Note: the PDK is modified. The flow below ran on ASAP7 with modified .lib files, in which the cells' delays, pin capacitances and power were randomly rescaled. The results are therefore not those of the original ASAP7. The other PDK files (.lef, .gds, wire RC) are unchanged.

[src/rtl/sin_nco_ctrl.sv]
// Sine-ROM NCO sequencer: phase accumulator, one ROM read per DIV-cycle period, captured sample + valid strobe.
// Build option SIN_NCO_PHASE_OFS_EN adds a cfg_phase offset applied to every ISSUE address.
//
// state   | meaning
// IDLE    | not generating; sample holds its last value
// ISSUE   | read issued at the current phase (period cycle 0)
// WAIT    | address held while the ROM read is in flight
// CAPTURE | rom_data valid; sample captured, phase accumulated
// HOLD    | pad out the rest of the sample period
module sin_nco_ctrl #(
    parameter int A_WIDTH = 16,
    parameter int D_WIDTH = 16,
    parameter int P_WIDTH = 24,
    parameter int ROM_LAT = 2,
    parameter int DIV     = 8
) (
    input  logic               clk,
    input  logic               rst,
    input  logic               start,
    input  logic               stop,
    input  logic               cfg_valid,
    output logic               cfg_ready,
`ifdef SIN_NCO_PHASE_OFS_EN
    input  logic [P_WIDTH-1:0] cfg_phase,
`endif
    input  logic [P_WIDTH-1:0] cfg_freq,
    output logic [A_WIDTH:0]   rom_addr,
    output logic               rom_re,
    input  logic [D_WIDTH-1:0] rom_data,
    output logic [D_WIDTH-1:0] sample,
    output logic               sample_valid,
    output logic               busy
);

    localparam int ADDR_W = A_WIDTH + 1;
    localparam int T_W    = $clog2(DIV + 1);

    localparam logic [T_W-1:0] TICK_ONE     = T_W'(1);
    localparam logic [T_W-1:0] TICK_RD_DONE = T_W'(ROM_LAT - 1);
    localparam logic [T_W-1:0] TICK_LAST    = T_W'(DIV - 1);

    typedef enum logic [2:0] {
        IDLE    = 3'd0,
        ISSUE   = 3'd1,
        WAIT    = 3'd2,
        CAPTURE = 3'd3,
        HOLD    = 3'd4
    } state_t;

    state_t              state;
    state_t              state_nxt;
    logic [P_WIDTH-1:0]  phase;
    logic [P_WIDTH-1:0]  freq_reg;
    logic [T_W-1:0]      tick;
    logic                stop_pending;
    logic [ADDR_W-1:0]   addr_hold;
    logic [ADDR_W-1:0]   issue_addr;
    logic                cfg_xfer;

`ifdef SIN_NCO_PHASE_OFS_EN
    logic [P_WIDTH-1:0]  phase_ofs_reg;

    // Offset is added at full phase precision so carries from the low bits reach the address.
    always_comb begin
        issue_addr = ADDR_W'((phase + phase_ofs_reg) >> (P_WIDTH - ADDR_W));
    end
`else
    always_comb begin
        issue_addr = phase[P_WIDTH-1 -: ADDR_W];
    end
`endif

    assign cfg_xfer = cfg_valid && cfg_ready;

    always_ff @(posedge clk) begin
        if (rst) begin
            state <= IDLE;
        end else begin
            state <= state_nxt;
        end
    end

    always_comb begin
        state_nxt = state;
        cfg_ready = 1'b1;
        rom_re    = 1'b0;
        busy      = 1'b1;
        rom_addr  = addr_hold;

        case (state)
            IDLE: begin
                busy = 1'b0;
                if (start && !stop) begin
                    state_nxt = ISSUE;
                end
            end
            ISSUE: begin
                rom_re   = 1'b1;
                rom_addr = issue_addr;
                state_nxt = (ROM_LAT == 1) ? CAPTURE : WAIT;
            end
            WAIT: begin
                rom_re = 1'b1;
                if (tick == TICK_RD_DONE) begin
                    state_nxt = CAPTURE;
                end
            end
            CAPTURE: begin
                // freq_reg is being consumed this cycle, so new words wait one cycle.
                cfg_ready = 1'b0;
                state_nxt = HOLD;
            end
            HOLD: begin
                if (tick == TICK_LAST) begin
                    state_nxt = (stop_pending || stop) ? IDLE : ISSUE;
                end
            end
            default: begin
                state_nxt = IDLE;
            end
        endcase
    end

    always_ff @(posedge clk) begin
        if (rst) begin
            phase        <= '0;
            freq_reg     <= '0;
            tick         <= '0;
            stop_pending <= 1'b0;
            addr_hold    <= '0;
            sample       <= '0;
            sample_valid <= 1'b0;
        end else begin
            sample_valid <= 1'b0;

            if (cfg_xfer) begin
                freq_reg <= cfg_freq;
            end

            if (state_nxt == IDLE) begin
                stop_pending <= 1'b0;
            end else if (stop && state != IDLE) begin
                stop_pending <= 1'b1;
            end

            case (state)
                IDLE: begin
                    tick <= '0;
                    if (start && !stop) begin
                        phase <= '0;
                    end
                end
                ISSUE: begin
                    // The ISSUE cycle is period cycle 0, so the next cycle is 1.
                    tick      <= TICK_ONE;
                    addr_hold <= issue_addr;
                end
                WAIT: begin
                    tick <= tick + TICK_ONE;
                end
                CAPTURE: begin
                    tick         <= tick + TICK_ONE;
                    sample       <= rom_data;
                    sample_valid <= 1'b1;
                    phase        <= phase + freq_reg;
                end
                HOLD: begin
                    tick <= tick + TICK_ONE;
                end
                default: begin
                    tick <= '0;
                end
            endcase
        end
    end

`ifdef SIN_NCO_PHASE_OFS_EN
    always_ff @(posedge clk) begin
        if (rst) begin
            phase_ofs_reg <= '0;
        end else if (cfg_xfer) begin
            phase_ofs_reg <= cfg_phase;
        end
    end
`endif

endmodule

[config.mk]
export PLATFORM = asap7
export DESIGN_NAME = sin_nco_ctrl
export DESIGN_NICKNAME = d
export VERILOG_FILES = /design/src/rtl/sin_nco_ctrl.sv
export SDC_FILE = /design/constraint.sdc
export NUM_CORES = 1
export LEC_CHECK = 0
export ABC_AREA = 1
export BC_NLDM_LIB_FILES = /design/modified/asap7sc7p5t_AO_RVT_FF_nldm_211120.lib /design/modified/asap7sc7p5t_INVBUF_RVT_FF_nldm_220122.lib /design/modified/asap7sc7p5t_OA_RVT_FF_nldm_211120.lib /design/modified/asap7sc7p5t_SIMPLE_RVT_FF_nldm_211120.lib /design/modified/asap7sc7p5t_SEQ_RVT_FF_nldm_220123.lib
export BUFFER_PORTS_ARGS = -buffer_cell BUFx2_ASAP7_75t_R
export CAP_MARGIN = 20
export CORE_UTILIZATION = 50
export CORNER = BC
export CTS_BUF_LIST = BUFx16f_ASAP7_75t_R
export DETAILED_ROUTE_END_ITERATION = 8
export PLACE_DENSITY = 0.77
export SLEW_MARGIN = 40
export SYNTH_ARGS = -nofsm -noshare
export SYNTH_HDL_FRONTEND = slang
export SYNTH_SLANG_ARGS = --single-unit
[constraint.sdc]
# times in ps, capacitances in fF
create_clock -name clk -period 260 [get_ports clk]
set_input_delay 13 -clock clk [delete_from_list [all_inputs] [get_ports clk]]
set_output_delay 13 -clock clk [all_outputs]
set_load 1 [all_outputs]
[asap7_excerpts/config.mk]
# Excerpt of asap7/config.mk
# The design's config.mk overrides what is set with ?=.
export DONT_USE_CELLS          = *x1p*_ASAP7* *xp*_ASAP7*
export DONT_USE_CELLS          += SDF* ICG*
export PLACE_DENSITY ?= 0.60
export MIN_ROUTING_LAYER       ?= M2
export MIN_CLK_ROUTING_LAYER   ?= M4
export MAX_ROUTING_LAYER       ?= M7
[asap7_excerpts/tech.lef]
# Excerpt of asap7/lef/asap7_tech_1x_201209.lef
LAYER M1
  TYPE ROUTING ;
  DIRECTION VERTICAL ;
  PITCH 0.036 ;
  WIDTH 0.018 ;
END M1
LAYER M2
  TYPE ROUTING ;
  DIRECTION HORIZONTAL ;
  WIDTH 0.018 ;
  PITCH 0.045 0.036 ;
END M2
LAYER M3
  TYPE ROUTING ;
  DIRECTION VERTICAL ;
  PITCH 0.036 ;
  WIDTH 0.018 ;
END M3
LAYER M4
  TYPE ROUTING ;
  DIRECTION HORIZONTAL ;
  PITCH 0.048 ;
  WIDTH 0.024 ;
END M4
LAYER M5
  TYPE ROUTING ;
  DIRECTION VERTICAL ;
  PITCH 0.048 ;
  WIDTH 0.024 ;
END M5
LAYER M6
  TYPE ROUTING ;
  DIRECTION HORIZONTAL ;
  PITCH 0.064 ;
  WIDTH 0.032 ;
END M6
LAYER M7
  TYPE ROUTING ;
  DIRECTION VERTICAL ;
  PITCH 0.064 ;
  WIDTH 0.032 ;
  TYPE ROUTING ;
  DIRECTION VERTICAL ;
END M7
# Excerpt of asap7/lef/asap7sc7p5t_28_R_1x_220121a.lef
SITE asap7sc7p5t
  CLASS CORE ;
  SIZE 0.054 BY 0.270 ;
END asap7sc7p5t
[asap7_excerpts/setRC.tcl]
# Excerpt of asap7/setRC.tcl
# kohm/um and fF/um, for estimates until the routed wires are extracted.
set_layer_rc -layer M2 -resistance 4.62311E-02 -capacitance 1.84542E-01
set_layer_rc -layer M3 -resistance 3.63251E-02 -capacitance 1.53955E-01
set_layer_rc -layer M4 -resistance 2.03083E-02 -capacitance 1.89434E-01
set_layer_rc -layer M5 -resistance 1.93005E-02 -capacitance 1.71593E-01
set_layer_rc -layer M6 -resistance 1.18619E-02 -capacitance 1.76146E-01
set_layer_rc -layer M7 -resistance 1.25311E-02 -capacitance 1.47030E-01
set_wire_rc -signal -resistance 3.23151E-02 -capacitance 1.73323E-01
set_wire_rc -clock -resistance 5.13971E-02 -capacitance 1.44549E-01
[asap7_excerpts/modified/cells.lib]
/* modified .lib (not the original values) */
/* Excerpt of the modified library that the flow read. It holds, for a selection of cell families,
   the type with the most instances after synthesis (run 1). It also covers part of the worst setup
   path after layout (run 1). Delay tables are given for some arcs of that path, cut to the rows and
   columns near its slews and loads. Of an arc's conditions, only those that set its delay on the
   path are kept. The other tables are samples, cut to their first index points. All files have the
   units and conditions of the first. Other cells, attributes and tables are omitted. */
/* /design/modified/asap7sc7p5t_AO_RVT_FF_nldm_211120.lib (modified) */
library (asap7sc7p5t_AO_RVT_FF_nldm_211120) {
  delay_model : table_lookup;
  capacitive_load_unit (1,ff);
  leakage_power_unit : "1pW";
  time_unit : "1ps";
  voltage_unit : "1V";
  nom_voltage : 0.77;
  lu_table_template (delay_template_7x7_x1) {
    variable_1 : input_net_transition;
    variable_2 : total_output_net_capacitance;
  }
  cell (AOI21x1_ASAP7_75t_R) {
    area : 0.11664;
    leakage_power () {
      value : 50.8993;
    }
    pin (Y) {
      direction : output;
      function : "(!A1 * !B) + (!A2 * !B)";
      timing () {
        related_pin : "A2";
        timing_sense : negative_unate;
        timing_type : combinational;
        cell_rise (delay_template_7x7_x1) {
          index_1 ("10, 20, 40");
          index_2 ("0.36, 0.72, 1.44");
          values ( \
            "9.00804, 10.1795, 12.3688", \
            "10.8981, 12.278, 14.8075", \
            "13.6339, 15.2968, 18.3612" \
          );
        }
      }
    }
    pin (A1) {
      direction : input;
      capacitance : 1.47535;
      rise_capacitance : 1.4557;
      fall_capacitance : 1.47535;
    }
    pin (A2) {
      direction : input;
      capacitance : 1.29683;
      rise_capacitance : 1.29572;
      fall_capacitance : 1.29683;
    }
    pin (B) {
      direction : input;
      capacitance : 1.47753;
      rise_capacitance : 1.47753;
      fall_capacitance : 1.47456;
    }
  }
}
/* /design/modified/asap7sc7p5t_INVBUF_RVT_FF_nldm_220122.lib (modified) */
library (asap7sc7p5t_INVBUF_RVT_FF_nldm_211120) {
  lu_table_template (delay_template_7x7_x1) {
    variable_1 : input_net_transition;
    variable_2 : total_output_net_capacitance;
  }
  cell (BUFx2_ASAP7_75t_R) {
    area : 0.0729;
    leakage_power () {
      value : 65.2339;
    }
    pin (Y) {
      direction : output;
      function : "A";
      timing () {
        related_pin : "A";
        timing_sense : positive_unate;
        timing_type : combinational;
        cell_rise (delay_template_7x7_x1) {
          index_1 ("5, 10");
          index_2 ("1.44, 2.88");
          values ( \
            "15.0146, 17.7206", \
            "16.8187, 19.5178" \
          );
        }
      }
    }
    pin (A) {
      direction : input;
      capacitance : 0.721303;
      rise_capacitance : 0.721303;
      fall_capacitance : 0.720883;
    }
  }
  cell (INVx1_ASAP7_75t_R) {
    area : 0.04374;
    leakage_power () {
      value : 25.1145;
    }
    pin (Y) {
      direction : output;
      function : "!A";
      timing () {
        related_pin : "A";
        timing_sense : negative_unate;
        timing_type : combinational;
        cell_fall (delay_template_7x7_x1) {
          index_1 ("20, 40");
          index_2 ("1.44, 2.88");
          values ( \
            "11.1762, 15.7948", \
            "14.3184, 20.5637" \
          );
        }
      }
    }
    pin (A) {
      direction : input;
      capacitance : 0.779436;
      rise_capacitance : 0.779393;
      fall_capacitance : 0.779436;
    }
  }
}
/* /design/modified/asap7sc7p5t_OA_RVT_FF_nldm_211120.lib (modified) */
library (asap7sc7p5t_OA_RVT_FF_nldm_211120) {
  lu_table_template (delay_template_7x7_x1) {
    variable_1 : input_net_transition;
    variable_2 : total_output_net_capacitance;
  }
  power_lut_template (power_template_7x7_x1) {
    variable_1 : input_transition_time;
    variable_2 : total_output_net_capacitance;
  }
  cell (OA21x2_ASAP7_75t_R) {
    area : 0.10206;
    leakage_power () {
      value : 60.3804;
    }
    pin (Y) {
      direction : output;
      function : "(A1 * B) + (A2 * B)";
      internal_power () {
        related_pin : "B";
        when : "(!A1 * A2)";
        rise_power (power_template_7x7_x1) {
          index_1 ("5, 10, 20");
          index_2 ("1.44, 2.88, 5.76");
          values ( \
            "0.225522, 0.235959, 0.247589", \
            "0.219394, 0.229138, 0.241386", \
            "0.214454, 0.221427, 0.225722" \
          );
        }
      }
    }
    pin (A1) {
      direction : input;
      capacitance : 0.754396;
      rise_capacitance : 0.744346;
      fall_capacitance : 0.754396;
    }
    pin (A2) {
      direction : input;
      capacitance : 0.791158;
      rise_capacitance : 0.791158;
      fall_capacitance : 0.791074;
    }
    pin (B) {
      direction : input;
      capacitance : 0.776312;
      rise_capacitance : 0.776312;
      fall_capacitance : 0.767687;
    }
  }
  cell (OAI21x1_ASAP7_75t_R) {
    area : 0.11664;
    pin (Y) {
      direction : output;
      function : "(!A1 * !A2) + (!B)";
      timing () {
        related_pin : "A2";
        timing_sense : negative_unate;
        timing_type : combinational;
        cell_fall (delay_template_7x7_x1) {
          index_1 ("10, 20");
          index_2 ("0.72, 1.44");
          values ( \
            "6.89909, 8.45042", \
            "8.19825, 9.95112" \
          );
        }
      }
    }
    pin (A1) {
      direction : input;
      capacitance : 1.51184;
      rise_capacitance : 1.51184;
      fall_capacitance : 1.4944;
    }
    pin (A2) {
      direction : input;
      capacitance : 1.31628;
      rise_capacitance : 1.31468;
      fall_capacitance : 1.31628;
    }
    pin (B) {
      direction : input;
      capacitance : 1.68225;
      rise_capacitance : 1.68149;
      fall_capacitance : 1.68225;
    }
  }
}
/* /design/modified/asap7sc7p5t_SIMPLE_RVT_FF_nldm_211120.lib (modified) */
library (asap7sc7p5t_SIMPLE_RVT_FF_nldm_250407) {
  lu_table_template (delay_template_7x7) {
    variable_1 : input_net_transition;
    variable_2 : total_output_net_capacitance;
  }
  power_lut_template (power_template_7x7) {
    variable_1 : input_transition_time;
    variable_2 : total_output_net_capacitance;
  }
  cell (AND2x2_ASAP7_75t_R) {
    area : 0.08748;
    cell_leakage_power : 50.2642;
    leakage_power () {
      value : 50.2642;
    }
    pin (Y) {
      direction : output;
      function : "(A * B)";
      timing () {
        related_pin : "A";
        timing_sense : positive_unate;
        timing_type : combinational;
        cell_rise (delay_template_7x7) {
          index_1 ("5, 10, 20");
          index_2 ("1.44, 2.88, 5.76");
          values ( \
            "18.3248, 21.4625, 26.8751", \
            "19.5479, 22.6826, 28.0881", \
            "21.7308, 24.8821, 30.3036" \
          );
        }
      }
    }
    pin (A) {
      direction : input;
      capacitance : 0.723875;
      rise_capacitance : 0.723875;
      fall_capacitance : 0.709422;
    }
    pin (B) {
      direction : input;
      capacitance : 0.738574;
      rise_capacitance : 0.737458;
      fall_capacitance : 0.738574;
    }
  }
  cell (FAx1_ASAP7_75t_R) {
    area : 0.20412;
    pin (CON) {
      direction : output;
      function : "(!A * !B) + (!A * !CI) + (!B * !CI)";
      timing () {
        related_pin : "CI";
        timing_sense : negative_unate;
        timing_type : combinational;
        when : "(!A * B)";
        cell_rise (delay_template_7x7) {
          index_1 ("20, 40");
          index_2 ("0.72, 1.44");
          values ( \
            "21.0388, 25.5899", \
            "26.954, 32.4881" \
          );
        }
      }
    }
    pin (SN) {
      direction : output;
      function : "(A * B * !CI) + (A * !B * CI) + (!A * B * CI) + (!A * !B * !CI)";
    }
    pin (A) {
      direction : input;
      capacitance : 2.41107;
      rise_capacitance : 2.41107;
      fall_capacitance : 2.40885;
    }
    pin (B) {
      direction : input;
      capacitance : 2.64554;
      rise_capacitance : 2.64168;
      fall_capacitance : 2.64554;
    }
    pin (CI) {
      direction : input;
      capacitance : 1.94852;
      rise_capacitance : 1.94587;
      fall_capacitance : 1.94852;
    }
  }
  cell (MAJx2_ASAP7_75t_R) {
    area : 0.13122;
    cell_leakage_power : 116.497;
    leakage_power () {
      value : 116.497;
    }
    pin (Y) {
      direction : output;
      function : "(A * B) + (A * C) + (B * C)";
    }
    pin (A) {
      direction : input;
      capacitance : 0.778905;
      rise_capacitance : 0.778905;
      fall_capacitance : 0.778544;
    }
    pin (B) {
      direction : input;
      capacitance : 1.47583;
      rise_capacitance : 1.46279;
      fall_capacitance : 1.47583;
    }
    pin (C) {
      direction : input;
      capacitance : 1.27093;
      rise_capacitance : 1.26792;
      fall_capacitance : 1.27093;
    }
  }
  cell (NAND2x1_ASAP7_75t_R) {
    area : 0.08748;
    cell_leakage_power : 61.3392;
    leakage_power () {
      value : 61.3392;
    }
    pin (Y) {
      direction : output;
      function : "(!A) + (!B)";
      timing () {
        related_pin : "B";
        timing_sense : negative_unate;
        timing_type : combinational;
        cell_fall (delay_template_7x7) {
          index_1 ("20, 40");
          index_2 ("0.72, 1.44");
          values ( \
            "7.90279, 10.4566", \
            "9.46454, 12.8918" \
          );
        }
      }
      internal_power () {
        related_pin : "B";
        rise_power (power_template_7x7) {
          index_1 ("5, 10, 20");
          index_2 ("0.72, 1.44");
          values ( \
            "0.393668, 0.430406", \
            "0.359048, 0.390923", \
            "0.346809, 0.365878" \
          );
        }
      }
    }
    pin (A) {
      direction : input;
      capacitance : 1.0574;
      rise_capacitance : 1.0574;
      fall_capacitance : 1.0244;
    }
    pin (B) {
      direction : input;
      capacitance : 1.05894;
      rise_capacitance : 1.05736;
      fall_capacitance : 1.05894;
    }
  }
  cell (NOR2x1_ASAP7_75t_R) {
    area : 0.08748;
    cell_leakage_power : 31.6523;
    leakage_power () {
      value : 31.6523;
    }
    pin (Y) {
      direction : output;
      function : "(!A * !B)";
      timing () {
        related_pin : "B";
        timing_sense : negative_unate;
        timing_type : combinational;
        cell_fall (delay_template_7x7) {
          index_1 ("10, 20, 40, 80");
          index_2 ("1.44, 2.88");
          values ( \
            "9.34449, 12.9566", \
            "11.7693, 16.0786", \
            "14.9524, 20.6076", \
            "19.2001, 26.6344" \
          );
        }
      }
    }
    pin (A) {
      direction : input;
      capacitance : 1.19838;
      rise_capacitance : 1.15803;
      fall_capacitance : 1.19838;
    }
    pin (B) {
      direction : input;
      capacitance : 1.21461;
      rise_capacitance : 1.21461;
      fall_capacitance : 1.21245;
    }
  }
  cell (OR2x2_ASAP7_75t_R) {
    area : 0.08748;
    cell_leakage_power : 60.8754;
    leakage_power () {
      value : 60.8754;
    }
    pin (Y) {
      direction : output;
      function : "(A) + (B)";
      timing () {
        related_pin : "A";
        timing_sense : positive_unate;
        timing_type : combinational;
        cell_rise (delay_template_7x7) {
          index_1 ("5, 10, 20");
          index_2 ("1.44, 2.88");
          values ( \
            "14.855, 17.3046", \
            "16.4782, 18.9213", \
            "19.5373, 21.9804" \
          );
        }
      }
    }
    pin (A) {
      direction : input;
      capacitance : 0.614307;
      rise_capacitance : 0.600817;
      fall_capacitance : 0.614307;
    }
    pin (B) {
      direction : input;
      capacitance : 0.612085;
      rise_capacitance : 0.612085;
      fall_capacitance : 0.611474;
    }
  }
  cell (XOR2x2_ASAP7_75t_R) {
    area : 0.16038;
    cell_leakage_power : 78.86;
    leakage_power () {
      value : 78.86;
    }
    pin (Y) {
      direction : output;
      function : "(A * !B) + (!A * B)";
      timing () {
        related_pin : "A";
        timing_sense : non_unate;
        timing_type : combinational;
        cell_rise (delay_template_7x7) {
          index_1 ("5, 10");
          index_2 ("1.44, 2.88");
          values ( \
            "37.3187, 41.4953", \
            "39.6893, 43.8726" \
          );
        }
      }
    }
    pin (A) {
      direction : input;
      capacitance : 1.03566;
      rise_capacitance : 0.955468;
      fall_capacitance : 1.03566;
    }
    pin (B) {
      direction : input;
      capacitance : 1.12501;
      rise_capacitance : 1.12501;
      fall_capacitance : 1.11821;
    }
  }
}
/* /design/modified/asap7sc7p5t_SEQ_RVT_FF_nldm_220123.lib (modified) */
library (asap7sc7p5t_SEQ_RVT_FF_nldm_220123) {
  lu_table_template (delay_template_7x7) {
    variable_1 : input_net_transition;
    variable_2 : total_output_net_capacitance;
  }
  power_lut_template (passive_power_template_7x1) {
    variable_1 : input_transition_time;
  }
  cell (DFFHQNx1_ASAP7_75t_R) {
    area : 0.2916;
    leakage_power () {
      value : 105.489;
    }
    pin (QN) {
      direction : output;
      function : "IQN";
      timing () {
        related_pin : "CLK";
        timing_sense : non_unate;
        timing_type : rising_edge;
        cell_rise (delay_template_7x7) {
          index_1 ("10, 20, 40");
          index_2 ("2.88, 5.76");
          values ( \
            "74.482, 89.9237", \
            "78.8735, 94.2831", \
            "85.1434, 100.551" \
          );
        }
      }
    }
    pin (CLK) {
      direction : input;
      capacitance : 0.469809;
      rise_capacitance : 0.465704;
      fall_capacitance : 0.469809;
      internal_power () {
        when : "(!D * !QN)";
        fall_power (passive_power_template_7x1) {
          index_1 ("5, 10");
          values ( \
            "0.715339, 0.709565" \
          );
        }
      }
    }
    pin (D) {
      direction : input;
      capacitance : 0.559215;
      rise_capacitance : 0.559215;
      fall_capacitance : 0.55733;
    }
    ff (IQN,IQNN) {
      clocked_on : "CLK";
      next_state : "!D";
    }
  }
}
(results with the modified .lib)
After elaboration in Yosys (flattened, before gate mapping)
Cells that the tools add are included.
{ "word_totals": {"ff_bits": 90, "in_bits": 45, "output_inout_bits": 37, "elab_cells": 43} }
{ "classes": {"addsub": 2, "n_eq_ne": 7, "mux": 13, "reduce_logical": 13} }
{ "op_table": {"columns": ["cell", "n"], "rows": [
  ["$pmux 24 s2", 1],
  ["$add 24x24->24", 1],
  ["$mux 24", 1],
  ["$mux 17", 1],
  ["$pmux 3 s5", 1],
  ["$mux 3", 3],
  ["$pmux 4 s2", 1],
  ["$eq 3x2->1 const B", 2],
  ["$logic_not 3->1", 2],
  ["$mux 1", 5],
  ["$add 4x1->4 const B", 1],
  ["$eq 4x1->1 const B", 1],
  ["$eq 4x3->1 const B", 1],
  ["$reduce_or 2->1", 2],
  ["$eq 3x1->1 const B", 1],
  ["$eq 3x3->1 const B", 1],
  ["$logic_and 1x1->1", 3],
  ["$reduce_bool 3->1", 1],
  ["$reduce_or 3->1", 1],
  ["$ne 2x2->1 const B", 1],
  ["$reduce_and 2->1", 1],
  ["$reduce_bool 2->1", 1],
  ["$logic_not 1->1", 1],
  ["$logic_or 1x1->1", 1]
]} }

Longest topological paths before layout
Gate-level depths: netlist (run 1).
{ "depth": {"ltp_word": 6, "ltp_mapped": 13, "mapped_depth_nobuf": 13} }

Least setup slack after synthesis (run 1)
OpenSTA, ideal clock, no wires.
{ "synth_timing": {"path_type": "register -> register", "from": "register phase[0]", "to": "register phase[18]", "setup_time_ps": 25.3, "t_arrival_ps": 262.3, "required_ps": 234.7, "path_slack_ps": -27.6, "path_stages_with_launch": 13, "path_buffers": 0, "synth_period_minus_slack_ps": 287.6, "cell_sequence": "DFFHQNx1 > NOR2x2 > FAx1 > INVx1 > NAND3x1 > NOR2x1 > OAI21x1 > OAI21x1 > AOI21x1 > OAI21x1 > OAI21x1 > NAND2x1 > INVx2"} }
{ "synth_via": {"elab_chain_len": 2} }
{ "synth_rtl": {"columns": ["item", "line_no", "text"], "rows": [
  ["from (decl)", "52", "logic [P_WIDTH-1:0] phase;"],
  ["from (signal assigned)", "165", "phase <= phase + freq_reg;"],
  ["$add 24x24->24", "165", null],
  ["$pmux 24 s2", "146", "case (state)"]
]} }
Every way passes these cells.
A chain may end at the register's enable or synchronous reset.

Worst setup path in the final report (run 1)
{ "layout_timing": {"from": "register phase[0]", "to": "register phase[22]"} }
Same word-level chain as after synthesis.

Use of the excerpt's cells after synthesis (run 1)
{ "synth_cells_by_type": {"columns": ["cell", "n", "area_um2"], "rows": [
  ["NAND2x1", 131, 11.460],
  ["INVx1", 98, 4.287],
  ["DFFHQNx1", 90, 26.244],
  ["OA21x2", 65, 6.634],
  ["NOR2x1", 52, 4.549],
  ["OAI21x1", 45, 5.249],
  ["AOI21x1", 35, 4.082],
  ["AND2x2", 23, 2.012],
  ["BUFx2", 16, 1.166],
  ["OR2x2", 8, 0.700],
  ["XOR2x2", 4, 0.642],
  ["MAJx2", 2, 0.262],
  ["FAx1", 1, 0.204],
  ["types not in the excerpt (23)", 142, 17.263],
  ["all cells", 712, 84.754]
]} }

Worst setup path after layout (run 1), arc by arc
Extracted parasitics: loads include the wires, and delays are computed at the effective capacitance, not at the whole load.
{ "layout_path_start": {"path_type": "register -> register", "launch_clock_arrival_ps": 50.1} }
{ "layout_arcs": {"columns": ["cell", "arc", "edges", "wire_delay_in_ps", "input_slew_ps", "fanout", "load_fF", "cell_delay_ps", "t_out_ps"], "rows": [
  ["DFFHQNx1", "CLK to QN", "rise to rise", 0.0, 12.5, 2, 3.24, 77.4, 127.5],
  ["NOR2x2", "A to Y", "rise to fall", 0.2, 47.8, 2, 2.97, 18.4, 146.2],
  ["FAx1", "CI to CON", "fall to rise", 0.4, 20.5, 1, 0.83, 21.9, 168.4],
  ["INVx1", "A to Y", "rise to fall", 0.0, 32.6, 2, 2.22, 16.1, 184.5],
  ["NAND3x1", "B to Y", "fall to rise", 0.2, 20.7, 3, 3.33, 22.7, 207.4],
  ["NOR2x1", "B to Y", "rise to fall", 0.2, 30.9, 1, 1.44, 13.5, 221.0],
  ["OAI21x1", "A2 to Y", "fall to rise", 0.1, 15.2, 3, 4.12, 18.3, 239.4],
  ["NOR2x1", "A to Y", "rise to fall", 0.6, 29.9, 2, 2.35, 18.2, 258.2],
  ["OAI21x1", "A2 to Y", "fall to rise", 0.2, 21.2, 2, 2.73, 16.1, 274.6],
  ["NAND2x1", "B to Y", "rise to fall", 0.4, 23.0, 1, 1.25, 10.1, 285.0],
  ["NOR2x1", "B to Y", "fall to rise", 0.1, 12.9, 1, 1.37, 10.2, 295.2],
  ["OAI21x1", "A2 to Y", "rise to fall", 0.1, 14.2, 1, 1.43, 9.0, 304.4],
  ["AOI21x1", "A2 to Y", "fall to rise", 0.1, 19.1, 1, 0.64, 11.8, 316.3]
]} }
{ "layout_path_end": {"t_arrival_ps": 316.3, "required_ps": 286.6, "path_slack_ps": -29.7} }

(results with the modified .lib)
==> impl_metrics.py, run 1 <==
metrics = {
    "outcome": {
        "outcome": "complete, but fails checks",
        "failed_checks": "negative setup slack",
    },
    "die": {
        "die_area_um2": 226,
        "initial_core_util_pct": 51.5,
        "core-area_um2": 164,
        "fp.dieW_um": 15.0,
        "ioPinCount": 82,
        "fp-row-count": 47,
        "die_y_um": 15.0,
    },
    "power": {
        "power_frac_comb_pct": 20.5,
        "p_total_mw": 1.74,
        "pwr_density_cell_nw_per_um2": 14600,
        "p_clk_share_pct": 47.4,
        "ir_worst_vdd_v": 0.00628,
        "p_switching_mw": 0.421,
        "internal_power_mw": 1.32,
        "p_leak_nw": 63.6,
        "swShare_pct": 24.2,
        "power_frac_seq_pct": 32.1,
    },
    "yosys": {
        "synth_comb_area_leader": "simple AND/OR/NAND/NOR gates",
        "ys_async_sr_fraction_pct": 0,
        "synth_area_per_cell_um2": 0.119,
        "synth_compound_area_share_pct": 24.9,
        "synthCells": 712,
        "synth.top_cell.area_share_pct": 31.0,
        "yosys.cell_count.top_type": "NAND2x1",
        "synth_nets": 758,
        "yosys.area_share.simple_pct": 32.9,
        "ys_ff_latch": 90,
        "synth_area_um2": 84.8,
        "ys.flop_type": "DFFHQNx1",
        "synth_seq_area_share_pct": 31.0,
        "ys_top_cells_by_count": "NAND2x1 (131), INVx1 (98), DFFHQNx1 (90)",
        "synthAdderAreaFrac_pct": 0.550,
        "synth.top_cells.by_area": "DFFHQNx1 (31%), NAND2x1 (14%), OA21x2 (7.8%)",
        "post_synth_num_cell_types": 36,
        "synth_xor_area_share_pct": 2.15,
        "yosys_warnings": 1,
        "synth_top_area_cell": "DFFHQNx1",
    },
    "min_path": {
        "min_path_type": "in -> reg",
    },
    "finish": {
        "nets": 1057,
        "finalNonFillerCells": 1110,
        "area_growth_syn_to_layout_pct": 40.3,
        "diodes": 0,
        "drive_gt1_share_pct": 56.9,
    },
    "sta": {
        "max_freq_mhz": 3450,
        "post-route-period-util_pct": 111,
        "rsz0062_at_grt": "yes",
        "final_hold_viol_count": 0,
        "period_needed_ps": 290,
        "setup_viol": 39,
        "fin_ws_ps": -29.7,
        "report.final.slew_viol_count": 0,
        "finalClockSkew_ps": 5.29,
        "tightest_slew_ps": 77.6,
        "whs_ps": 3.84,
        "slew_headroom_pct": 75.7,
    },
    "worst_setup_path": {
        "required_ps": 287,
        "critical_path.cell_chain": "NOR2x2, FAx1, INVx1, NAND3x1, NOR2x1, OAI21x1, NOR2x1, OAI21x1, NAND2x1, NOR2x1, OAI21x1, AOI21x1",
        "path_buf_inv": 1,
        "cp_max_fo": 3,
        "cp-end-kind": "flip-flop",
        "arrival_ps": 316,
        "worst_setup_path_start_kind": "flip-flop",
        "crit_family": "simple AND/OR/NAND/NOR gates",
        "slowest_delay_ps": 77,
        "critical-path-slowest-cell": "DFFHQNx1",
        "path_class": "reg -> reg",
    },
    "clock_network": {
        "clk_latency_ps": 50,
        "cts.sinks": 90,
        "cts_buffers": 9,
        "htreeDepth": 3,
        "ctsLongestPathBuffers": 2,
        "cts_root_buf": "BUFx16f",
        "cts_tree": "built",
        "clkSlewWorstSetupHoldPaths_ps": 13,
    },
    "drt": {
        "routed_wl_mm": 2.00,
        "viasPerCell": 6.34,
        "drtAntennaViolNets": 0,
        "drcViolationCount": 0,
        "wire_per_inst_um": 1.80,
        "drt_iter0_drc": 77,
        "drt-pass1-iter-count": 4,
        "via_count": 7033,
    },
    "placed_design": {
        "dp.cells": 953,
        "port_buffers": 81,
        "hpwl_mm": 1.32,
        "gp_congestion": 0.574,
    },
    "global_route": {
        "grt_max_degree": 38,
        "overflow": 0,
        "track_usage_pct": 10.2,
        "grt_pass1_wl_mm": 3.00,
        "first_global_vias": 6570,
    },
    "run": {
        "drv_cap": 0,
    },
}
## power groups by stage
stage          logic [mW]  registers (mW)  clock network, mW
6_report            0.357           0.558              0.824
5_1_grt             0.369           0.559              0.842
4_1_cts             0.325           0.557              0.822
3_5_place_dp        0.265           0.571                  0
3_3_place_gp        0.263           0.571                  0
2_1_floorplan       0.178           0.572                  0
## path summary, 6_finish.rpt
path,endpoint,cells after the start,slack (ps),from
min,sample[7],4,4,rom_data[7]
max,phase[22],12,-30,phase[0]
min reg2reg,tick[3],3,78,tick[3]
max reg2reg,phase[22],12,-30,phase[0]
## what timing repair did
action | 4_1_cts | 5_1_grt
setup endpoints to repair | 38 | 58
hold buffers | 97 | 1
setup buffers | 15 | 19
hold endpoints to repair | 42 | 1
gates resized for setup | 61 | 44
pin swaps | 23 | 37
cloned | 3 | 7
## cell usage in the layout (no fill, tap or decap), types with 3 or more instances in the layout
master    count
BUFx16f      11
OA211x2      26
BUFx6f       15
OAI21x1      45
AO21x1       13
XNOR2x2       3
NAND3x1       4
AND3x1        4
AND2x4        4
INVx1        89
NOR2x1       48
INVx5         3
OAI22x1       4
NOR2x2       25
DFFHQNx2     10
BUFx12f       5
INVx2        19
AOI21x1      35
OA21x2       65
BUFx2       161
BUFx3       128
DFFHQNx1     80
OR2x2         8
AND2x2       23
AO32x1        3
NAND2x2      54
XOR2x2        4
NAND2x1     102
## cell type report
type	instances	area, µm²
multi-input cells	487	53.8
fillers	739	45.5
repair buffers	311	26.7
flip-flops and latches	90	26.4
inverters	112	5.41
clock buffers	11	3.53
well taps	94	2.74
clock inverters	5	0.452
## per-layer routing
| layer | GRT usage, % | share of wire (%) | routed length (µm) |
|---|---|---|---|
| M2 | 22.4 | 37 | 741 |
| M3 | 21.7 | 51 | 1020 |
| M4 | 2.31 | 9.0 | 180 |
| M5 | 3.04 | 2.9 | 58 |
| M6 | 0 | 0 | 0 |
| M7 | 0 | 0 | 0 |
## cell families (layout without fill, tap and decap cells)
| family | after synthesis | in the layout |
|---|---|---|
| AND/OR/NAND/NOR | 280 | 282 |
| AO/OA/AOI/OAI | 191 | 191 |
| buffers and inverters | 137 | 439 |
| flip-flops | 90 | 90 |
| XOR/XNOR | 11 | 11 |
| adder cells (fa/ha/maj) | 3 | 3 |
## metrics by stage
stage / instance area (µm²) / utilization [%] / setup slack, ps / TNS, ps
after floorplan: 85.2 / - / -26.6 / -292
final: 119 / 72.3 / -29.7 / -556
after CTS: 114 / 69.6 / -30.4 / -435
after global placement: 99.9 / 60.8 / -26.0 / -302
after detailed placement: 99.9 / 60.8 / -28.7 / -349
after global routing: 119 / 72.3 / -39.8 / -948
## worst register-to-register path: cells and delay by family, from the launching register on
kind | cells | stage delay, ps
AND/OR/NAND/NOR | 6 | 95
flip-flops | 1 | 77
AO/OA/AOI/OAI | 4 | 56
adder cells (fa/ha/maj) | 1 | 22
buffers and inverters | 1 | 16
(Power assumes the default switching activity.)
==> inputs of run 2 (changes only) <==
--- a/config.mk
+++ b/config.mk
@@ -8,12 +8,14 @@
 export ABC_AREA = 1
 export BC_NLDM_LIB_FILES = /design/modified/asap7sc7p5t_AO_RVT_FF_nldm_211120.lib /design/modified/asap7sc7p5t_INVBUF_RVT_FF_nldm_220122.lib /design/modified/asap7sc7p5t_OA_RVT_FF_nldm_211120.lib /design/modified/asap7sc7p5t_SIMPLE_RVT_FF_nldm_211120.lib /design/modified/asap7sc7p5t_SEQ_RVT_FF_nldm_220123.lib
 export BUFFER_PORTS_ARGS = -buffer_cell BUFx2_ASAP7_75t_R
-export CAP_MARGIN = 20
-export CORE_UTILIZATION = 50
+export CAP_MARGIN = 10
+export CELL_PAD_IN_SITES_DETAIL_PLACEMENT = 2
+export CELL_PAD_IN_SITES_GLOBAL_PLACEMENT = 2
+export CORE_UTILIZATION = 34
 export CORNER = BC
 export CTS_BUF_LIST = BUFx16f_ASAP7_75t_R
 export DETAILED_ROUTE_END_ITERATION = 8
-export PLACE_DENSITY = 0.77
+export PLACE_DENSITY = 0.8
 export SLEW_MARGIN = 40
 export SYNTH_ARGS = -nofsm -noshare
 export SYNTH_HDL_FRONTEND = slang
(results with the modified .lib)
==> run 2 against run 1 <==
Against the previous run: the flow still finishes with violations (negative setup slack); critical path type unchanged; count of clock-buffer cells in the layout unchanged; via count increased by 0.85%; power increased by 1.7%; routed wire length increased by 30%; first-iteration DRC count down 19%; cell count increased by 0.99%.
==> impl_metrics.py, run 2 (synthesized netlist as in run 1, its figures left out) <==
metrics = {
    "outcome": {
        "outcome": "complete, but fails checks",
        "failed_checks": "negative setup slack",
    },
    "drt": {
        "drcViolationCount": 0,
        "drt_iter0_drc": 62,
        "via_count": 7093,
        "wire_per_inst_um": 2.33,
        "viasPerCell": 6.33,
        "routed_wl_mm": 2.61,
        "drt-pass1-iter-count": 4,
        "drtAntennaViolNets": 0,
    },
    "sta": {
        "setup_viol": 38,
        "slew_headroom_pct": 72.4,
        "rsz0062_at_grt": "yes",
        "post-route-period-util_pct": 117,
        "max_freq_mhz": 3280,
        "setup_tns_ps": -838,
        "fin_ws_ps": -44.6,
        "report.final.slew_viol_count": 0,
        "tightest_slew_ps": 88.3,
        "whs_ps": 3.21,
        "period_needed_ps": 305,
        "finalClockSkew_ps": 6.87,
        "final_hold_viol_count": 0,
    },
    "worst_setup_path": {
        "arrival_ps": 332,
        "worst_setup_path_start_kind": "flip-flop",
        "cp_max_fo": 3,
        "path_class": "reg -> reg",
        "required_ps": 288,
        "cp-end-kind": "flip-flop",
    },
    "finish": {
        "drive_gt1_share_pct": 58.3,
        "final_core_util_pct": 48.6,
        "nets": 1046,
        "area_growth_syn_to_layout_pct": 41.0,
        "diodes": 0,
        "mostFrequentLayoutCells": "BUFx2 (158), BUFx3 (125), NAND2x1 (99), INVx1 (84), DFFHQNx1 (73)",
        "layout_commonest_cell": "BUFx2",
    },
    "global_route": {
        "track_usage_pct": 9.83,
        "first_global_vias": 7402,
        "grt_pass1_wl_mm": 3.96,
        "overflow": 0,
        "grt_max_degree": 35,
    },
    "placed_design": {
        "gp_congestion": 0.557,
        "hpwl_mm": 1.57,
        "port_buffers": 81,
    },
    "power": {
        "p_leak_nw": 63.4,
        "p_total_mw": 1.77,
        "ir_worst_vdd_v": 0.00770,
        "pwr_density_cell_nw_per_um2": 14800,
    },
    "clock_network": {
        "ctsLongestPathBuffers": 2,
        "clkSlewWorstSetupHoldPaths_ps": 15,
        "cts_tree": "built",
        "clk_latency_ps": 51,
        "cts_root_buf": "BUFx16f",
        "htreeDepth": 3,
        "cts.sinks": 90,
        "cts_buffers": 9,
    },
    "die": {
        "die_area_um2": 316,
        "ioPinCount": 82,
        "fp-row-count": 58,
        "core-area_um2": 246,
        "fp.dieW_um": 17.8,
        "die_y_um": 17.8,
        "initial_core_util_pct": 34.4,
    },
    "min_path": {
        "min_path_type": "in -> reg",
    },
    "run": {
        "drv_cap": 0,
    },
}
run 2: path summary, 6_finish.rpt:
kind                            slack [ps]          from           end  cells after the start
worst max-delay path                   -45      phase[1]     phase[22]                     12
worst min-delay path                     3  cfg_freq[12]  freq_reg[12]                      4
worst max register to register         -45      phase[1]     phase[22]                     12
worst min register to register          78       tick[3]       tick[3]                      3
run 2: what timing repair did:
action,CTS,global route
endpoints found under the setup margin,39,50
gates cloned,2,1
pin swaps,28,35
gates resized for setup,81,25
setup buffers,12,9
hold endpoints to repair,41,0
hold buffers,96,0
run 2: metrics by stage:
stage / instances / instance area (µm²) / setup slack (ps)
floorplan: 712 / 85.2 / -26.6
global placement: 986 / 102 / -29.8
detailed placement: 986 / 102 / -31.6
CTS: 1112 / 118 / -35.9
global route: 1121 / 120 / -53.8
finish: 1121 / 120 / -44.6
run 2: report_power, final:
group | switching, mW | internal, mW
combinational | 0.149 | 0.206
clock | 0.280 | 0.577
sequential | 0.0215 | 0.536
run 2: final cells by class:
| class | instances | area (µm²) |
|---|---|---|
| flip-flops and latches | 90 | 26.5 |
| multi-input cells | 485 | 53.9 |
| well taps | 116 | 3.38 |
| clock inverters | 5 | 1.01 |
| inverters | 112 | 5.45 |
| clock buffers | 11 | 3.53 |
| fillers | 1629 | 127 |
| repair buffers | 302 | 25.8 |
run 2: routing by layer:
metal	wire, µm	share of wire, %	vias up	track usage, %
M1	-	-	2822	-
M5	67	2.6	0	2.27
M6	0	0	0	0
M3	1430	55	226	22.2
M4	107	4.1	75	1.64
M2	1010	39	3970	21.2
M7	0	0	-	0
run 2: worst max-delay path, cell delays in order (launching register included):
cell and delay (ps):
DFFHQNx1 74, INVx1 22, FAx1 27, INVx1 20, NAND3x1 28, NOR2x1 16
OAI21x1 19, NOR2x1 16, OAI21x1 16, NAND2x1 11, NOR2x1 11, OAI21x1 10
AOI21x1 11
